## src/rtl/ex_wb_stage_if.sv

```systemverilog
// ----------------------------------------------------------------------------
// ex_wb_stage_if
//
// Purpose:
//   Bundles the signals of the EX -> WB pipeline stage into one interface:
//     - the instruction offer from EX,
//     - the load-data return from data memory,
//     - the write-back / forwarding outputs of the stage.
//
// Modports:
//   master : the EX stage, data memory and forwarding side.
//            Drives the EX offer and the memory return; observes WB outputs.
//   slave  : the ex_wb_stage itself.
//
// Signals:
//   ex_valid      EX presents an instruction this cycle
//   ex_rd         destination register of the EX instruction
//   ex_regwrite   EX instruction writes the register file
//   ex_osrc       result source: 0 = ALU, 1 = memory load
//   ex_alu_result ALU result
//   flush         discard the EX instruction offered this cycle
//   mem_rdata     load data from data memory
//   mem_ready     mem_rdata valid this cycle
//   Writereg      destination register of the instruction in WB
//   Regwrite      instruction in WB will write (to forwarding unit)
//   Osrc          source type in WB (1 = data not yet forwardable)
//   wb_data       write-back data
//   rf_we         register-file write strobe, one cycle per retiring writer
//   stall         EX must hold its instruction
//
// Handshake:
//   EX -> WB uses valid/ready semantics with ready = ~stall. An instruction
//   transfers on a rising edge where ex_valid=1, stall=0 and flush=0. While
//   stall=1, EX must keep its offer stable; the stage ignores it. mem_ready
//   is a one-way valid qualifying mem_rdata and has no back-pressure.
// ----------------------------------------------------------------------------
interface ex_wb_stage_if #(
    parameter int DW = 8,
    parameter int RW = 3
);
    logic          ex_valid;
    logic [RW-1:0] ex_rd;
    logic          ex_regwrite;
    logic          ex_osrc;
    logic [DW-1:0] ex_alu_result;
    logic          flush;
    logic [DW-1:0] mem_rdata;
    logic          mem_ready;

    logic [RW-1:0] Writereg;
    logic          Regwrite;
    logic          Osrc;
    logic [DW-1:0] wb_data;
    logic          rf_we;
    logic          stall;

    modport master (
        output ex_valid, ex_rd, ex_regwrite, ex_osrc, ex_alu_result, flush,
        output mem_rdata, mem_ready,
        input  Writereg, Regwrite, Osrc, wb_data, rf_we, stall
    );

    modport slave (
        input  ex_valid, ex_rd, ex_regwrite, ex_osrc, ex_alu_result, flush,
        input  mem_rdata, mem_ready,
        output Writereg, Regwrite, Osrc, wb_data, rf_we, stall
    );
endinterface

```

## src/rtl/ex_wb_stage.sv

```systemverilog
// ----------------------------------------------------------------------------
// ex_wb_stage
//
// Purpose:
//   Pipeline stage between EX and the register-file write port. Latches the
//   EX result, destination register and write-enable; holds loads until
//   memory data returns (stalling EX meanwhile); drives Writereg/Regwrite/
//   Osrc to the forwarding unit and a one-cycle write strobe to the RF.
//
// Ports:
//   Clk          clock, all state updates on the rising edge
//   Reset        synchronous, active-high reset
//   bus          ex_wb_stage_if.slave (EX offer, memory return, WB outputs)
//   retire_count 16-bit retired-instruction counter
//   state_dbg    current FSM state (0 = EMPTY, 1 = WRITE, 2 = WAIT_MEM)
//
// Configuration:
//   WB_RETIRE_CNT_EN  when defined, retire_count counts every edge spent in
//                     WRITE (16-bit, wrapping, cleared by Reset). When not
//                     defined, retire_count is tied to zero.
// ----------------------------------------------------------------------------
module ex_wb_stage #(
    parameter int DW = 8,
    parameter int RW = 3
) (
    input  logic                Clk,
    input  logic                Reset,
    ex_wb_stage_if.slave        bus,
    output logic [15:0]         retire_count,
    output logic [1:0]          state_dbg
);

    typedef enum logic [1:0] {
        EMPTY    = 2'd0,
        WRITE    = 2'd1,
        WAIT_MEM = 2'd2
    } state_t;

    state_t        state, state_nxt;
    logic [RW-1:0] writereg_q, writereg_nxt;
    logic          osrc_q, osrc_nxt;
    logic [DW-1:0] wb_data_q, wb_data_nxt;
    logic          regwrite_q, regwrite_nxt;
    logic          accept;

    // An offer is taken only from EMPTY/WRITE; in WAIT_MEM the stall makes
    // EX hold, so its inputs (including flush) are not looked at.
    assign accept = bus.ex_valid & ~bus.flush;

    always_ff @(posedge Clk) begin
        if (Reset) begin
            state      <= EMPTY;
            writereg_q <= '0;
            osrc_q     <= 1'b0;
            wb_data_q  <= '0;
            regwrite_q <= 1'b0;
        end else begin
            state      <= state_nxt;
            writereg_q <= writereg_nxt;
            osrc_q     <= osrc_nxt;
            wb_data_q  <= wb_data_nxt;
            regwrite_q <= regwrite_nxt;
        end
    end

    always_comb begin
        state_nxt    = state;
        writereg_nxt = writereg_q;
        osrc_nxt     = osrc_q;
        wb_data_nxt  = wb_data_q;
        regwrite_nxt = regwrite_q;
        case (state)
            EMPTY, WRITE: begin
                if (accept) begin
                    writereg_nxt = bus.ex_rd;
                    regwrite_nxt = bus.ex_regwrite;
                    osrc_nxt     = bus.ex_osrc;
                    if (bus.ex_osrc) begin
                        // Load: data is never taken in the capture cycle,
                        // even if mem_ready happens to be high.
                        state_nxt = WAIT_MEM;
                    end else begin
                        wb_data_nxt = bus.ex_alu_result;
                        state_nxt   = WRITE;
                    end
                end else begin
                    state_nxt = EMPTY;
                end
            end
            WAIT_MEM: begin
                if (bus.mem_ready) begin
                    wb_data_nxt = bus.mem_rdata;
                    // Data is now final, so forwarding may use it.
                    osrc_nxt    = 1'b0;
                    state_nxt   = WRITE;
                end
            end
            default: state_nxt = EMPTY;
        endcase
    end

    assign bus.Writereg = writereg_q;
    assign bus.Osrc     = osrc_q;
    assign bus.wb_data  = wb_data_q;
    assign bus.stall    = (state == WAIT_MEM);
    // Regwrite stays visible during WAIT_MEM so forwarding sees a pending
    // writer with Osrc=1 and refuses to forward from it.
    assign bus.Regwrite = regwrite_q & ((state == WRITE) | (state == WAIT_MEM));
    assign bus.rf_we    = regwrite_q & (state == WRITE);
    assign state_dbg    = state;

`ifdef WB_RETIRE_CNT_EN
    logic [15:0] retire_cnt_q;

    always_ff @(posedge Clk) begin
        if (Reset) begin
            retire_cnt_q <= 16'd0;
        end else if (state == WRITE) begin
            retire_cnt_q <= retire_cnt_q + 16'd1;
        end
    end

    assign retire_count = retire_cnt_q;
`else
    assign retire_count = 16'd0;
`endif

endmodule

```

## src/flat_wrapper.sv

```systemverilog
// flat-port wrapper written by rule: the top's interface ports become plain ports
module ex_wb_stage_flat 
#(
    parameter int DW = 8,
    parameter int RW = 3
)
  (Clk, Reset, retire_count, state_dbg, bus_ex_valid, bus_ex_rd, bus_ex_regwrite, bus_ex_osrc, bus_ex_alu_result, bus_flush, bus_mem_rdata, bus_mem_ready, bus_Writereg, bus_Regwrite, bus_Osrc, bus_wb_data, bus_rf_we, bus_stall);
  ex_wb_stage_if #(.DW(DW), .RW(RW)) bus_i ();
  input  logic Clk;
  input  logic Reset;
  output logic [15:0] retire_count;
  output logic [1:0] state_dbg;
  input wire logic [$bits(bus_i.ex_valid)-1:0] bus_ex_valid;
  input wire logic [$bits(bus_i.ex_rd)-1:0] bus_ex_rd;
  input wire logic [$bits(bus_i.ex_regwrite)-1:0] bus_ex_regwrite;
  input wire logic [$bits(bus_i.ex_osrc)-1:0] bus_ex_osrc;
  input wire logic [$bits(bus_i.ex_alu_result)-1:0] bus_ex_alu_result;
  input wire logic [$bits(bus_i.flush)-1:0] bus_flush;
  input wire logic [$bits(bus_i.mem_rdata)-1:0] bus_mem_rdata;
  input wire logic [$bits(bus_i.mem_ready)-1:0] bus_mem_ready;
  output wire logic [$bits(bus_i.Writereg)-1:0] bus_Writereg;
  output wire logic [$bits(bus_i.Regwrite)-1:0] bus_Regwrite;
  output wire logic [$bits(bus_i.Osrc)-1:0] bus_Osrc;
  output wire logic [$bits(bus_i.wb_data)-1:0] bus_wb_data;
  output wire logic [$bits(bus_i.rf_we)-1:0] bus_rf_we;
  output wire logic [$bits(bus_i.stall)-1:0] bus_stall;
  assign bus_i.ex_valid = bus_ex_valid;
  assign bus_i.ex_rd = bus_ex_rd;
  assign bus_i.ex_regwrite = bus_ex_regwrite;
  assign bus_i.ex_osrc = bus_ex_osrc;
  assign bus_i.ex_alu_result = bus_ex_alu_result;
  assign bus_i.flush = bus_flush;
  assign bus_i.mem_rdata = bus_mem_rdata;
  assign bus_i.mem_ready = bus_mem_ready;
  assign bus_Writereg = bus_i.Writereg;
  assign bus_Regwrite = bus_i.Regwrite;
  assign bus_Osrc = bus_i.Osrc;
  assign bus_wb_data = bus_i.wb_data;
  assign bus_rf_we = bus_i.rf_we;
  assign bus_stall = bus_i.stall;
  ex_wb_stage #(.DW(DW), .RW(RW)) u_core (.Clk(Clk), .Reset(Reset), .bus(bus_i), .retire_count(retire_count), .state_dbg(state_dbg));
endmodule
```

## config.mk

```make
export PLATFORM = ihp-sg13g2
export DESIGN_NAME = ex_wb_stage_flat
export DESIGN_NICKNAME = d
export VERILOG_FILES = /design/src/rtl/ex_wb_stage_if.sv /design/src/rtl/ex_wb_stage.sv /design/src/flat_wrapper.sv
export SDC_FILE = /design/constraint.sdc
export NUM_CORES = 1
export LEC_CHECK = 0
export BUFFER_PORTS_ARGS = -buffer_cell sg13g2_buf_2
export CORE_UTILIZATION = 25
export CTS_CLUSTER_SIZE = 5
export DETAILED_ROUTE_END_ITERATION = 12
export GPL_TIMING_DRIVEN = 0
export SETUP_SLACK_MARGIN = 0.2
export SLEW_MARGIN = 20
export SYNTH_ARGS = -nofsm -noshare
export SYNTH_HDL_FRONTEND = slang
export SYNTH_SLANG_ARGS = --single-unit
```

## constraint.sdc

```tcl
create_clock -name Clk -period 1.6 [get_ports Clk]
set_input_delay 0.08 -clock Clk [delete_from_list [all_inputs] [get_ports Clk]]
set_output_delay 0.08 -clock Clk [all_outputs]
set_load 0.005 [all_outputs]
```

Word-level counts from Yosys, hierarchy flattened. Index checks and enable logic that the tools add are counted.

Reductions and logical operators: 6. Bitwise operators: 5. Equal/unequal tests: 5. Multiplexer cells: 11.

Operators by type and width (number): two-way mux 8 bit (3); one-hot mux 8 bit (2 select lines) (1); two-way mux 2 bit (3); inequality test 2 bit (second input constant) (2); one-hot mux 2 bit (2 select lines) (1); AND reduction 4 bit (1); AND 1 bit (3); AND reduction 3 bit (1); == test 2 x 1 -> 1 bit (second input constant) (1); == test 2 bit (second input constant) (1); logical NOT 2 bit (1); two-way mux 1 bit (2); inequality test 2 x 1 -> 1 bit (second input constant) (1); one-hot mux 1 bit (2 select lines) (1); AND reduction 2 bit (1); nonzero test 2 bit (1); OR reduction 2 bit (1); inverter 1 bit (1); OR 1 bit (1).

Word-level logic and storage cells: 32. Output and inout bits: 33. Register bits after elaboration: 15. Input bits: 26.

Longest topological paths before layout.
Word-level depth: 4. Gate-level depth with buffers: 7. Mapped depth without buffers: 5.

Least setup slack after synthesis. Ideal clock, no wire load.

Path type: register to register. Start: register u_core.state[1] (netlist: u_core.state_dbg[1]). End: register u_core.wb_data_q[0] (netlist: u_core.bus.wb_data[0]). Path buffers: 2. Arrival time: 0.744 ns. Stages on the path, launching flop included: 8. Path slack: 0.729 ns. Setup time: 0.127 ns. Period minus slack after synthesis: 0.871 ns. Data required time: 1.473 ns. Path through: dfrbpq_1 -> nand2b_1 -> buf_8 -> inv_2 -> a22oi_1 -> buf_2 -> nor2_1 -> nor3_2.

Elaborated cells on any way between the ends: 10. Classes of those cells: eq/ne: 5; mux: 1; reduce/logical: 4.

RTL lines: start, declared (RTL line ex_wb_stage.sv:39) `state_t state, state_nxt;`; start signal, assigned (RTL line ex_wb_stage.sv:58) `state <= state_nxt;`; == test 2 bit (*); via bus_stall (RTL line flat_wrapper.sv:26) `output wire logic [$bits(bus_i.stall)-1:0] bus_stall;`; inequality test 2 bit (no source line) or nonzero test 2 bit (tied branches); AND reduction 4 bit (no source line); end signal, assigned (RTL line ex_wb_stage.sv:61) `wb_data_q <= wb_data_nxt;`; end, declared (RTL line ex_wb_stage.sv:42) `logic [DW-1:0] wb_data_q, wb_data_nxt;`.

The timed path passes the listed nets; every way through them passes the cells marked *. A chain may end at the register's enable or synchronous reset.

Final worst setup path.
Start: register u_core.state[1] (netlist: u_core.state_dbg[1]). End: register u_core.wb_data_q[2] (netlist: u_core.bus.wb_data[2]).

Word-level cells in the longest chain between the ends: 4. Elaborated cells on any way between the ends: 10. Classes of those cells: eq/ne: 5; mux: 1; reduce/logical: 4.

RTL lines: == test 2 x 1 -> 1 bit or logical NOT 2 bit (tied branches) (RTL line ex_wb_stage.sv:72) `case (state)`; OR reduction 2 bit (RTL line ex_wb_stage.sv:72); inequality test 2 x 1 -> 1 bit (no source line) (tied with other cells); AND reduction 4 bit (no source line).

Several ways; a longest one is shown, not always the timed one.

==> results.cfg <==
[route]
wirelength_um = 3780
drt_iter0_drc = 27
metal3RoutedLength_um = 1600
drc = 0
drtPass1Iterations = 3
top_layer = Metal3
vias_per_cell = 4.21
dr_wl_metal4_um = 0
vias = 762
drt-metal2-wl_um = 2180
final_antenna_net_count = 0
wire_per_inst_um = 20.9

[clock_network]
cts-root-buf = buf_4
worstSkewPairLatency_ns = 0.18
cts_resized = 0
cts_setup_buffers = 0
clock-sinks = 15
ctsHoldBuffers = 0
htreeDepth = 2
cts_buffer_depth = 2
cts.clk_slew.worst_paths_ns = 0.04
cts_tree = done
cts_buffers = 5

[timing]
drv_fanout = 0
hold_viol = 0
setup_tns_ns = 0
relSlewSlack_pct = 81.9
max_freq_ghz = 0.902
finalMaxSlewViolations = 0
tightest_slew_ns = 0.453
finalCritPeriodShare_pct = 69.3
skew_ns = 0.00146
rsz0062_at_grt = false
post-route-min-period_ns = 1.11
finalSetupViolations = 0
hold_ws_ns = 0.0665

[placed_design]
numPortBuffers = 42
dpl.hpwl_um = 3180
place_area_sq_mm = 0.00219
gp_congestion = 0.494

[grt]
grt_use_total_pct = 4.37
grt_pass1_wl_um = 5830
grt_overflow = 0
grt_max_degree = 9
antenna_found_initial = 0
grt_pass1_vias = 871

[floorplan]
num_rows = 20
boundaryPins = 59
die-area_sq_mm = 0.0131
die_h_um = 114
start_util_pct = 26.4
dieWidth_um = 114
coreArea_sq_mm = 0.00595
num_tap_cells = 0

[layout]
diodes = 0
drive_above_1_share_pct = 32.0
fin_nets = 208
fin_area_sq_mm = 0.00226
seqCellArea_sq_um = 735
postLayoutCoreUtil_pct = 38.0
nFillCells = 404
multi_input_area_sq_um = 655
area_growth_pct = 43.9

[worst_setup_path]
critPathCaptureType = flip-flop
cp.arrival_ns = 1.17
path_max_fanout = 8
worstSetupPathType = reg2reg
required_ns = 1.66
reg2reg_depth = 8
worst_setup_path_start_kind = flip-flop

[pwr]
p_per_area_mw_per_mm2 = 378
ir_drop_mv = 2.50
power_mw = 0.856
p_leak_nw = 237

[min_path]
hold_depth = 3
min_path_type = in2reg

[synthesis]
syn_area_per_cell_sq_um = 15.6
syn_inst = 101
synth_top_area_cell = dfrbpq_1
netlist_area_sq_mm = 0.00157
synth-seq-cells = 15
synth_warnings = 1
synth.distinct_cells = 20
synth_top_cell_area_share_pct = 46.7
ys_seq_area_share_pct = 46.7
synth_area_leaders = dfrbpq_1 (47%), mux2_1 (9.2%), nor2_1 (9.2%), nor3_2 (8.3%), buf_1 (7.8%)

[run]
cap_violations = 0

[outcome]
status = complete, no violations
-- layout make-up --
class	count	area share, %
Buffer	19	6.89
Timing Repair Buffer	45	17.8
Clock inverter	1	0.240
Sequential cell	15	32.5
Multi-Input combinational cell	63	28.9
Inverter	2	0.561
Clock buffer	5	3.21
Tie cell	31	9.94
-- power by group --
| part | internal, mW | switching (mW) |
|---|---|---|
| Clock | 0.116 | 0.0899 |
| Sequential | 0.533 | 0.00681 |
| Combinational | 0.0582 | 0.0525 |
| Total | 0.707 | 0.149 |
-- placed cells by master, fill, tap and decap left out, drive strengths merged, types with 3 or more instances in the layout --
master  instances
tiehi          15
tielo          16
dfrbpq         15
nand2           9
nor3            8
inv             3
a21oi           7
buf            69
nor2           20
mux2            8
nand2b          5
-- registers in the layout (all words and copies together) (netlist names) --
name	cells
u_core.bus.wb_data	8
u_core.state_dbg	2
u_core.bus.Writereg	3
u_core.regwrite_q	1
u_core.bus.Osrc	1
-- synthesized netlist by cell type (all sizes together) --
library cell / n
a21oi: 7
nand3: 1
or2: 1
dfrbpq: 15
nand2: 9
o21ai: 1
tiehi: 1
a22oi: 1
tielo: 1
mux2: 8
nand2b: 5
inv: 2
buf: 19
nor3: 8
nor2b: 1
nand3b: 1
nor2: 20
-- routing by layer --
metal	vias to the layer above	GRT usage, %
Metal1	454	-
Metal2	308	10.8
Metal3	0	7.09
Metal4	0	0
Metal5	-	0
-- final timing paths --
path / from / endpoint / slack, ns
worst max-delay path: u_core.state_dbg[1] / u_core.bus.wb_data[2] / 0.49
worst min-delay path: bus_ex_rd[1] / u_core.bus.Writereg[1] / 0.07
worst max register to register: u_core.state_dbg[1] / u_core.bus.wb_data[2] / 0.49
worst min register to register: u_core.bus.Writereg[0] / u_core.bus.Writereg[0] / 0.30
-- logic make-up (layout without fill, tap and decap cells) --
| logic type | Yosys count | after routing | share of synthesized area (%) |
|---|---|---|---|
| buffers and inverters | 21 | 72 | 10.7 |
| AND/OR/NAND/NOR | 46 | 46 | 27.1 |
| multiplexers | 8 | 8 | 9.23 |
| other | 2 | 31 | 0.923 |
| AO/OA/AOI/OAI | 9 | 9 | 5.30 |
| flip-flops | 15 | 15 | 46.7 |
-- critical path, cell delays in order (launching register included) --
cell	delay, ns
dfrbpq_1	0.26
nand2b_1	0.11
buf_8	0.10
inv_2	0.04
a22oi_1	0.07
buf_2	0.09
buf_1	0.17
nor2_1	0.12
nor3_2	0.04
-- per-stage QoR --
stage | instances | worst slack (ns)
finish | 181 | 0.491
global route | 181 | 0.380
CTS | 181 | 0.483
detailed placement | 175 | 0.499
global placement | 172 | 0.526
floorplan | 130 | 0.729
(Power assumes the default switching activity.)
